--- src/rtl/width_pkg.sv ---
// Shared constants, state encoding and subset-sum helper for the pulse-width decoder.
package width_pkg;

    localparam logic [8:0] W_SW1   = 9'd120;
    localparam logic [8:0] W_SW2   = 9'd109;
    localparam logic [8:0] W_SW3   = 9'd76;
    localparam logic [8:0] W_SW4   = 9'd43;
    localparam logic [8:0] CNT_MAX = 9'd511;

    typedef enum logic [2:0] {
        ARM,
        IDLE,
        MEAS,
        OVF,
        DONE
    } state_t;

    // Width the transmitter encodes for a switch pattern; max 348, fits in 9 bits.
    function automatic logic [8:0] subset_sum(input logic [3:0] sw);
        logic [8:0] s;
        s = '0;
        if (sw[0]) s = s + W_SW1;
        if (sw[1]) s = s + W_SW2;
        if (sw[2]) s = s + W_SW3;
        if (sw[3]) s = s + W_SW4;
        return s;
    endfunction

endpackage

--- src/rtl/width_lookup.sv ---
// Combinational map from a measured width to the first matching switch code.
module width_lookup
    import width_pkg::*;
#(
    parameter int unsigned TOL = 0
) (
    input  logic [8:0] value,
    output logic       hit,
    output logic [3:0] code
);

    localparam logic [8:0] TOL_W = 9'(TOL);

    logic [8:0] sum;
    logic [8:0] diff;

    // Scan codes 1..15 in ascending order; the first one within tolerance wins.
    always_comb begin
        hit  = 1'b0;
        code = '0;
        sum  = '0;
        diff = '0;
        for (int unsigned c = 1; c < 16; c++) begin
            sum  = subset_sum(4'(c));
            diff = (value >= sum) ? (value - sum) : (sum - value);
            if (!hit && (diff <= TOL_W)) begin
                hit  = 1'b1;
                code = 4'(c);
            end
        end
    end

endmodule

--- src/rtl/width_reader.sv ---
// Receive-side decoder: measures the high width of line_in in baud ticks and
// recovers the 4-bit switch code, strobing valid or err once per pulse.
module width_reader
    import width_pkg::*;
#(
    parameter int unsigned MIN_W = 4,
    parameter int unsigned TOL   = 0
) (
    input  logic       sysclk,
    input  logic       reset,
    input  logic       tick,
    input  logic       line_in,
    output logic [3:0] code,
    output logic [8:0] width,
    output logic       valid,
    output logic       err,
    output logic       busy
);

    localparam logic [8:0] MIN_W9 = 9'(MIN_W);

    logic       sync_q1;
    logic       line_s;
    state_t     state;
    state_t     state_nxt;
    logic [8:0] cnt;
    logic [8:0] value;
    logic       hit;
    logic [3:0] hit_code;
    logic       meas_end;

    assign value    = cnt - 9'd1;
    assign meas_end = tick && !line_s && ((state == MEAS) || (state == OVF));
    assign busy     = (state == MEAS) || (state == OVF);

    width_lookup #(
        .TOL (TOL)
    ) u_lookup (
        .value (value),
        .hit   (hit),
        .code  (hit_code)
    );

    // Two-flop synchronizer for the asynchronous serial line.
    always_ff @(posedge sysclk) begin
        if (reset) begin
            sync_q1 <= 1'b0;
            line_s  <= 1'b0;
        end else begin
            sync_q1 <= line_in;
            line_s  <= sync_q1;
        end
    end

    // State register.
    always_ff @(posedge sysclk) begin
        if (reset) state <= ARM;
        else       state <= state_nxt;
    end

    // Next-state logic; all transitions except DONE->IDLE wait for a tick.
    always_comb begin
        state_nxt = state;
        case (state)
            ARM:  if (tick && !line_s) state_nxt = IDLE;
            IDLE: if (tick && line_s)  state_nxt = MEAS;
            MEAS: begin
                if (tick) begin
                    if (!line_s)                       state_nxt = DONE;
                    else if (cnt >= CNT_MAX - 9'd1)    state_nxt = OVF;
                end
            end
            OVF:  if (tick && !line_s) state_nxt = DONE;
            DONE: state_nxt = IDLE;
            default: state_nxt = ARM;
        endcase
    end

    // High-tick counter: loads 1 on the first high tick, saturates at CNT_MAX.
    always_ff @(posedge sysclk) begin
        if (reset) begin
            cnt <= '0;
        end else if (tick && line_s) begin
            if (state == IDLE)                         cnt <= 9'd1;
            else if (state == MEAS && cnt != CNT_MAX)  cnt <= cnt + 9'd1;
        end
    end

    // Result registers. Decode is captured on the closing tick so the strobe
    // occupies exactly the DONE cycle; code/width hold until the next strobe.
    always_ff @(posedge sysclk) begin
        if (reset) begin
            code  <= '0;
            width <= '0;
            valid <= 1'b0;
            err   <= 1'b0;
        end else begin
            valid <= 1'b0;
            err   <= 1'b0;
            if (meas_end) begin
                if (state == OVF) begin
                    err   <= 1'b1;
                    code  <= '0;
                    width <= CNT_MAX;
                end else if (cnt >= MIN_W9) begin
                    if (hit) begin
                        valid <= 1'b1;
                        code  <= hit_code;
                        width <= value;
                    end else begin
                        err   <= 1'b1;
                        code  <= '0;
                        width <= value;
                    end
                end
            end
        end
    end

endmodule
--- config.mk ---
export PLATFORM = asap7
export DESIGN_NAME = width_reader
export DESIGN_NICKNAME = d
export VERILOG_FILES = /design/src/rtl/width_pkg.sv /design/src/rtl/width_lookup.sv /design/src/rtl/width_reader.sv
export SDC_FILE = /design/constraint.sdc
export NUM_CORES = 1
export LEC_CHECK = 0
export ABC_AREA = 1
export BUFFER_PORTS_ARGS = -buffer_cell BUFx2_ASAP7_75t_R
export CORE_ASPECT_RATIO = 1.5
export CORE_MARGIN = 1
export CORE_UTILIZATION = 56
export CORNER = TC
export DETAILED_ROUTE_END_ITERATION = 7
export PLACE_DENSITY = 0.8
export SETUP_SLACK_MARGIN = 5.0
export SLEW_MARGIN = 20
export SYNTH_ARGS = -nofsm -noshare
export SYNTH_HDL_FRONTEND = slang
export SYNTH_SLANG_ARGS = --single-unit
--- constraint.sdc ---
# times in ps, capacitances in fF
create_clock -name sysclk -period 366 [get_ports sysclk]
set_input_delay 36.6 -clock sysclk [delete_from_list [all_inputs] [get_ports sysclk]]
set_output_delay 36.6 -clock sysclk [all_outputs]
set_load 10 [all_outputs]
==> results.py, run 1 <==
metrics = {
    "power_and_ir_drop": {
        "switching_share": 0.381,
        "seqPwrFrac": 0.349,
        "ir_drop_mv": 1.63,
        "netSwitchingPower_w": 0.000109,
        "p_int_w": 0.000176,
        "power_frac_clock": 0.251,
        "power_density_nw_per_um2": 5560,
        "pwr-share-comb": 0.400,
        "p_leak_nw": 56.4,
    },
    "routing": {
        "wl_per_cell_um": 1.84,
        "wl_um": 953,
        "drt_iter0_drc": 43,
        "vias_per_cell": 6.52,
        "vias": 3383,
        "drtPass1Iterations": 4,
        "drtAntennaViolNets": 0,
        "drc": 0,
    },
    "timing": {
        "relSlewSlack": 0.747,
        "hold_viol": 0,
        "tightestPinTransition_ps": 80.9,
        "timing.final.crit_share": 1.04,
        "clock-skew-final_ps": 5.03,
        "rsz0062_at_grt": "true",
        "whs_ps": 14.7,
        "fin_crit_ps": 381,
        "worst_slack_ps": -15.1,
        "slew_viol_final": 0,
        "finalSetupViolCount": 6,
        "fmax_mhz": 2620,
    },
    "yosys": {
        "yosysUniqueCellTypes": 35,
        "synth_area_um2": 41.3,
        "netlist_instances": 357,
        "synth_ff_type": "DFFHQNx1",
        "ys_seq_area_frac": 0.205,
        "syn_area_per_cell_um2": 0.116,
        "ys_ff_latch": 29,
        "async_flop_share": 0,
        "synthesis.nets": 361,
        "yosysWarnings": 1,
    },
    "worst_setup_path": {
        "critPathBufInv": 1,
        "critPathLaunchType": "register",
        "r2r-end": "err",
        "cp.required_ps": 410,
        "arrival_ps": 425,
        "timing.rr.start": "cnt[3]",
        "crit_cells": 13,
        "slowest_stage": "DFFHQNx2",
        "critPathMostFrequentCell": "NOR2x2",
        "max_stage_delay_ps": 85,
        "crit_fanout": 7,
        "cp_cell_sequence": "NAND2x1, NOR2x2, NAND2x2, INVx3, NOR2x2, NOR2x2, NAND3x1, NAND2x1, NOR3x1, NAND3x1, NOR2x1, AO21x1, AND2x4",
        "crit_family": "simple AND/OR/NAND/NOR gates",
        "critPathCaptureType": "register",
        "reg2reg_slack_ps": -15,
        "reg2reg_depth": 13,
        "setup.worst_path.class": "reg -> reg",
    },
    "floorplan": {
        "rows": 38,
        "dieArea_um2": 113,
        "core-area_um2": 71.5,
        "ios": 20,
        "die_h_um": 12.5,
        "die_width_um": 9.01,
        "start_util": 0.578,
    },
    "grt": {
        "grt_pass1_vias": 3209,
        "grt-ovfl-total": 0,
        "grt_pass1_wl_mm": 1.51,
        "grtUsageTotal": 0.108,
        "grt_max_degree": 16,
    },
    "cts": {
        "cts_buffer_depth": 2,
        "cts_buffers": 5,
        "clock_sinks": 29,
        "cts-htree-levels": 2,
        "path_clk_slew_ps": 35,
        "cts_tree": "built",
        "clockRootBuffer": "BUFx2",
        "insertion_delay_ps": 53,
    },
    "hold_path": {
        "hold_start": "line_in",
        "holdPathStages": 3,
        "hold_end": "sync_q1",
        "hold_path.class": "in -> reg",
    },
    "layout": {
        "syn2layout_area_growth_pct": 24.2,
        "multi_input_area_um2": 29.4,
        "drive_above_1_share": 0.388,
        "seq_area_um2": 8.47,
        "fin_cells": 519,
        "fin_area_um2": 51.3,
        "fin_nets": 446,
        "fillCellCount": 372,
        "diodes": 0,
    },
    "outcome": {
        "status": "finished with violations",
        "violations": "setup timing",
    },
    "placement": {
        "dp.cells": 499,
        "placed_area_um2": 49.0,
        "hpwlAfterDp_um": 768,
        "gp_congestion": 0.590,
        "io_buffers": 19,
    },
    "job": {
        "drv_cap": 0,
    },
}
==> through the flow <==
stage               TNS (ps)  utilization  setup WS [ps]  total power (W)
global route            -114        0.717          -25.2         0.000292
floorplan              -3.39            -          -1.70         0.000183
finish                 -49.2        0.717          -15.1         0.000285
CTS                    -29.5        0.712          -9.73         0.000281
detailed placement     -37.4        0.685          -10.8         0.000208
global placement       -12.3        0.685          -3.48         0.000207
==> synthesized netlist by cell type (all sizes together), types with 9 or more instances <==
cell type  count  area [um2]
INV           54        2.48
NAND2         51        4.99
NOR2          46        4.43
DFFHQN        29        8.46
AO21          23        2.01
AOI21         20        2.33
OAI21         16        1.87
AND3          15        1.31
NAND3         15        2.54
AND2          14        1.40
BUF           11        1.34
OA21           9       0.919
==> power groups by stage <==
stage	Clock [W]	Combinational [W]	Sequential [W]
floorplan	0	0.0000797	0.000103
global placement	0	0.000103	0.000104
detailed placement	0	0.000104	0.000104
CTS	0.0000713	0.000110	0.0000996
global route	0.0000741	0.000118	0.0000998
finish	0.0000715	0.000114	0.0000996
==> state kept, by name (all words and copies together), names as in the netlist <==
signal	flops
state	3
sync_q1	1
err	1
valid	1
line_s	1
width	9
cnt	9
code	4
==> how the worst max path moves through the flow <==
stage / endpoint / startpoint
after global placement: code[0] / cnt[3]
after floorplan: code[0] / cnt[1]
final: err / cnt[3]
after global routing: code[0] / cnt[3]
after detailed placement: code[0] / cnt[3]
after CTS: err / cnt[3]
==> placed cells by master (no fill, tap or decap), types with 3 or more instances in the layout <==
cell      Yosys  final
AND2x2       11     10
AND2x4        3      4
AND3x1       15     15
AND4x1        3      3
AND5x1        4      4
AO21x1       23     23
AOI21x1      20     20
AOI221x1      6      6
BUFx2         2     25
BUFx3         3     62
BUFx6f        3      7
DFFHQNx1     29     28
INVx1        48     44
INVx2         4      8
NAND2x1      42     40
NAND2x2       9     11
NAND3x1      14     14
NOR2x1       39     36
NOR2x2        7     10
NOR3x1        8      8
OA211x2       8      8
OA21x2        9      9
OAI21x1      16     16
OR2x2         3      3
OR3x1         5      5
OR4x1         6      6
XOR2x2        5      5
==> repair_timing <==
item / in CTS / in global routing
pin swaps: 11 / 13
hold buffers: 1 / 0
gates resized for setup: 6 / 5
hold endpoints to repair: 1 / 0
setup endpoints to repair: 6 / 6
setup buffers: 8 / 3
==> kinds of logic (layout without fill, tap and decap cells) <==
| kind of cell | Yosys count | in the layout | synth area share |
|---|---|---|---|
| XOR/XNOR | 6 | 6 | 0.0233 |
| AND/OR/NAND/NOR | 172 | 172 | 0.442 |
| AO/OA/AOI/OAI | 85 | 85 | 0.237 |
| buffers and inverters | 65 | 151 | 0.0925 |
| flip-flops | 29 | 29 | 0.205 |
==> metal layers <==
layer  vias up  GRT usage  wire [um]
M7           -          0          0
M6           0          0          0
M5           0     0.0402         40
M4          32     0.0172         59
M3         176      0.270        564
M2        1816      0.190        289
M1        1359          -          -
==> final cells by class <==
class | count | share of cell area
Multi-Input combinational cell | 263 | 0.573
Clock buffer | 7 | 0.0134
Clock inverter | 1 | 0.00199
Inverter | 54 | 0.0495
Sequential cell | 29 | 0.165
Timing Repair Buffer | 89 | 0.154
Tap cell | 76 | 0.0432
==> worst reg2reg max path: stages (launching register included) <==
cell and delay (ps):
DFFHQNx2 85, NAND2x1 28, NOR2x2 26, NAND2x2 28, INVx3 15, NOR2x2 24, NOR2x2 25, NAND3x1 24
NAND2x1 17, NOR3x1 18, NAND3x1 16, NOR2x1 18, AO21x1 27, AND2x4 21
Power figures use the tool's default switching activity.
==> run 2, diff against run 1 <==
--- a/config.mk
+++ b/config.mk
@@ -12,7 +12,7 @@
 export CORE_UTILIZATION = 56
 export CORNER = TC
 export DETAILED_ROUTE_END_ITERATION = 7
-export PLACE_DENSITY = 0.8
+export PLACE_DENSITY = 0.76
 export SETUP_SLACK_MARGIN = 5.0
 export SLEW_MARGIN = 20
 export SYNTH_ARGS = -nofsm -noshare
==> results.py, run 2 (synthesized netlist as in run 1, its figures left out) <==
metrics = {
    "layout": {
        "fillCellCount": 402,
        "final_cell_mix": "BUFx3, INVx1, NAND2x1",
        "diodes": 0,
        "drive_above_1_share": 0.384,
        "layout_commonest_cell": "BUFx3",
        "syn2layout_area_growth_pct": 24.1,
        "fin_area_um2": 51.2,
        "reg_top3": "cnt x9, width x9, code x4",
        "fin_nets": 448,
    },
    "timing": {
        "rsz0062_at_grt": "true",
        "fin_crit_ps": 374,
        "finalSetupViolCount": 3,
        "tightestPinTransition_ps": 80.8,
        "fmax_mhz": 2670,
        "whs_ps": 14.0,
        "clock-skew-final_ps": 6.59,
        "relSlewSlack": 0.748,
        "worst_slack_ps": -8.20,
        "hold_viol": 0,
        "timing.final.crit_share": 1.02,
        "slew_viol_final": 0,
        "tns_ps": -16.0,
    },
    "placement": {
        "gp_congestion": 0.551,
        "hpwlAfterDp_um": 781,
        "io_buffers": 19,
        "placed_area_um2": 49.2,
    },
    "worst_setup_path": {
        "reg2reg_depth": 13,
        "critPathMostFrequentCell": "NAND2x1",
        "cp.required_ps": 409,
        "arrival_ps": 417,
        "r2r-end": "err",
        "crit_fanout": 5,
        "reg2reg_slack_ps": -8,
        "crit_family": "simple AND/OR/NAND/NOR gates",
        "timing.rr.start": "cnt[6]",
        "critPathLaunchType": "register",
        "cp_cell_sequence": "NAND2x1, NOR2x2, NAND3x1, NAND2x2, NAND2x1, NOR2x1, NAND2x1, NAND2x2, NOR3x1, NAND3x1, NOR2x1, AO21x1, AND2x4",
        "critPathCaptureType": "register",
        "critPathBufInv": 0,
        "max_stage_delay_ps": 75,
        "slowest_stage": "DFFHQNx1",
        "setup.worst_path.class": "reg -> reg",
    },
    "hold_path": {
        "hold_start": "line_in",
        "hold_path.class": "in -> reg",
        "holdPathStages": 3,
        "hold_end": "sync_q1",
    },
    "power_and_ir_drop": {
        "power_density_nw_per_um2": 5840,
        "ir_drop_mv": 2.16,
        "p_leak_nw": 56.1,
        "power_w": 0.000299,
    },
    "routing": {
        "drtPass1Iterations": 3,
        "wl_um": 936,
        "drtAntennaViolNets": 0,
        "vias": 3364,
        "m4_length_um": 53,
        "drc": 0,
        "wl_m3_um": 540,
        "drt_iter0_drc": 56,
        "wl_m2_um": 291,
        "vias_per_cell": 6.46,
        "wl_per_cell_um": 1.80,
    },
    "outcome": {
        "status": "finished with violations",
        "violations": "setup timing",
    },
    "floorplan": {
        "die_width_um": 9.01,
        "dieArea_um2": 113,
        "core-area_um2": 71.5,
        "rows": 38,
        "start_util": 0.578,
        "die_h_um": 12.5,
        "ios": 20,
    },
    "grt": {
        "grtUsageTotal": 0.108,
        "top_usage_layer": "M3",
        "grtUsagem2": 0.187,
        "grt_max_degree": 16,
        "grtUsagem3": 0.260,
        "grt_pass1_wl_mm": 1.51,
        "grt_util_m4": 0.0202,
        "grt_pass1_vias": 3270,
        "grt-ovfl-total": 0,
    },
    "cts": {
        "cts_buffer_depth": 2,
        "insertion_delay_ps": 54,
        "path_clk_slew_ps": 35,
        "clock_sinks": 29,
        "cts_tree": "built",
        "cts-htree-levels": 2,
        "cts_buffers": 5,
        "clockRootBuffer": "BUFx2",
    },
    "job": {
        "drv_cap": 0,
    },
}
run 2: worst max-delay path by stage:
| stage | slack [ps] | startpoint | end | cells past startpoint |
|---|---|---|---|---|
| 3_5_place_dp | -11 | cnt[1] | code[1] | 15 |
| 6_report | -8 | cnt[6] | err | 13 |
| 3_3_place_gp | -5 | cnt[3] | err | 13 |
| 2_1_floorplan | -2 | cnt[1] | code[0] | 14 |
| 4_1_cts | -6 | cnt[3] | err | 13 |
| 5_1_grt | -18 | cnt[1] | code[1] | 17 |
run 2: power breakdown:
group          internal, W  switching (W)
Clock            0.0000469      0.0000384
Sequential       0.0000971     0.00000239
Combinational    0.0000483      0.0000660
run 2: worst min-delay path, delay by kind of cell:
kind	cells	cell delay (ps)
buf+inv	2	31
simple gates	1	19
run 2: cell type report:
type                       instances  area, um2  share of cell area
tap                               76       2.22              0.0432
clock buffer                       7      0.919              0.0179
sequential                        29       8.47               0.165
multi-input combinational        263       29.1               0.569
clock inverter                     1     0.0729             0.00142
inverter                          54       2.52              0.0492
timing repair buffer              91       7.90               0.154
run 2: per-stage QoR:
step	std cells	setup WS, ps	utilization
global route	521	-18.1	0.717
finish	521	-8.20	0.717
detailed placement	502	-10.6	0.688
global placement	502	-4.76	0.688
floorplan	357	-1.70	-
CTS	516	-5.98	0.711
run 2: repair_timing:
item,CTS,global route
hold buffers,1,0
hold endpoints to repair,1,0
cloned,0,0
pin swaps,4,5
setup endpoints to repair,6,6
gates resized for setup,5,1
setup buffers,5,5
run 2: layer usage:
metal,vias up,share of wire
M1,1364,-
M2,1805,0.31
M3,163,0.58
M4,32,0.057
M5,0,0.054
M6,0,0
M7,-,0
==> run 3, diff against run 2 <==
--- a/config.mk
+++ b/config.mk
@@ -6,11 +6,15 @@
 export NUM_CORES = 1
 export LEC_CHECK = 0
 export ABC_AREA = 1
+export ABC_CLOCK_PERIOD_IN_PS = 366
 export BUFFER_PORTS_ARGS = -buffer_cell BUFx2_ASAP7_75t_R
+export CELL_PAD_IN_SITES_DETAIL_PLACEMENT = 1
+export CELL_PAD_IN_SITES_GLOBAL_PLACEMENT = 2
 export CORE_ASPECT_RATIO = 1.5
 export CORE_MARGIN = 1
-export CORE_UTILIZATION = 56
+export CORE_UTILIZATION = 36
 export CORNER = TC
+export CTS_BUF_LIST = BUFx4_ASAP7_75t_R
 export DETAILED_ROUTE_END_ITERATION = 7
 export PLACE_DENSITY = 0.76
 export SETUP_SLACK_MARGIN = 5.0
==> results.py, run 3 (synthesized netlist as in run 1, its figures left out) <==
metrics = {
    "outcome": {
        "status": "finished with violations",
        "violations": "setup timing",
    },
    "cts": {
        "cts_buffer_depth": 2,
        "clock_sinks": 29,
        "cts-htree-levels": 2,
        "path_clk_slew_ps": 22,
        "clockRootBuffer": "BUFx4",
        "cts_tree": "built",
        "cts_buffers": 5,
        "insertion_delay_ps": 56,
    },
    "hold_path": {
        "hold_path.class": "in -> reg",
    },
    "job": {
        "drv_cap": 0,
    },
    "placement": {
        "io_buffers": 19,
        "gp_congestion": 0.556,
        "hpwlAfterDp_um": 921,
    },
    "timing": {
        "finalSetupViolCount": 5,
        "rsz0062_at_grt": "true",
        "whs_ps": 15.7,
        "fin_crit_ps": 378,
        "worst_slack_ps": -11.9,
        "hold_viol": 0,
        "timing.final.crit_share": 1.03,
        "clock-skew-final_ps": 3.68,
        "relSlewSlack": 0.757,
        "tns_ps": -38.7,
        "slew_viol_final": 0,
        "tightestPinTransition_ps": 77.7,
        "fmax_mhz": 2650,
    },
    "grt": {
        "grt_pass1_wl_mm": 1.72,
        "grt_pass1_vias": 3446,
        "grtUsageTotal": 0.0854,
        "grt_max_degree": 15,
        "grt-ovfl-total": 0,
    },
    "worst_setup_path": {
        "critPathBufInv": 3,
        "slowest_stage": "DFFHQNx1",
        "cp_cell_sequence": "NAND2x2, BUFx6f, BUFx6f, OAI21x1, BUFx3, AOI21x1, NOR3x1, NAND2x1, NAND2x1, NOR3x1, NAND3x1, NOR2x1, AO21x1, AND2x4",
        "setup.worst_path.class": "reg -> reg",
        "crit_family": "simple AND/OR/NAND/NOR gates",
        "cp.required_ps": 411,
        "critPathCaptureType": "register",
        "arrival_ps": 423,
        "critPathLaunchType": "register",
        "max_stage_delay_ps": 70,
        "crit_fanout": 4,
    },
    "power_and_ir_drop": {
        "power_density_nw_per_um2": 5300,
        "ir_drop_mv": 1.47,
        "p_leak_nw": 60.8,
    },
    "layout": {
        "reg_top3": "cnt x9, width x9, code x4",
        "syn2layout_area_growth_pct": 30.9,
        "layout_commonest_cell": "BUFx3",
        "drive_above_1_share": 0.422,
        "diodes": 0,
        "final_cell_mix": "BUFx3, INVx1, NAND2x1",
        "fin_nets": 468,
    },
    "routing": {
        "drt_iter0_drc": 60,
        "drc": 0,
        "vias": 3429,
        "drtAntennaViolNets": 0,
        "drtPass1Iterations": 4,
        "vias_per_cell": 6.11,
        "wl_mm": 1.08,
        "wl_per_cell_um": 1.92,
    },
    "floorplan": {
        "die_width_um": 10.7,
        "dieArea_um2": 162,
        "ios": 20,
        "rows": 48,
        "core-area_um2": 113,
        "start_util": 0.366,
        "die_h_um": 15.1,
    },
}
## run 3: cell count changes in the layout (fill, tap and decap cells not counted), moves of 2 or more
cell	delta
BUFx2	-5
BUFx3	+16
BUFx4	+5
BUFx6f	+4
INVx2	+2
NAND3x1	-3
NAND3x2	+3
## run 3: metal layers
layer  wire, um  up-vias  global-route usage
M1            -     1400                   -
M6            0        0                   0
M2          375     1922               0.165
M5           24        0              0.0183
M4           35       23              0.0145
M3          641       84               0.208
M7            0        -                   0
## run 3: worst paths after layout
path	startpoint	end	slack, ps	depth (start not counted)
max	cnt[0]	err	-12	14
min	line_in	sync_q1	16	3
max reg2reg	cnt[0]	err	-12	14
min reg2reg	sync_q1	line_s	50	1
## run 3: power breakdown
part / total, W / internal (W) / switching [W]
Clock: 0.0000659 / 0.0000278 / 0.0000381
Sequential: 0.0000998 / 0.0000973 / 0.00000249
Combinational: 0.000121 / 0.0000517 / 0.0000693
## run 3: worst reg2reg max path: cells and delay by family, from the launching register on
family	cells	stage delay [ps]
compound gates	3	69
flops	1	70
simple gates	8	164
buf+inv	3	65
## run 3: per-stage QoR
step                area (um2)  utilization  power [W]  setup WS (ps)  instances
floorplan                 41.3            -   0.000183          -1.70        357
global placement          51.2        0.455   0.000215          -10.6        538
detailed placement        51.2        0.455   0.000215          -17.0        538
CTS                       53.5        0.475   0.000285          -10.1        556
global route              54.1        0.480   0.000296          -30.3        561
finish                    54.1        0.480   0.000287          -11.9        561
## run 3: final cells by class
class / instances / area (um2)
fillers: 833 / 58.6
repair buffers: 111 / 9.89
inverters: 54 / 2.54
well taps: 96 / 2.80
clock buffers: 5 / 0.510
flip-flops and latches: 29 / 8.46
clock inverters: 3 / 0.219
multi-input cells: 263 / 29.7
## run 3: what timing repair did
item,in CTS,in global routing
hold endpoints to repair,1,0
pin swaps,18,4
hold buffers,1,0
setup buffers,9,5
endpoints found under the setup margin,6,6
resized for setup,10,3
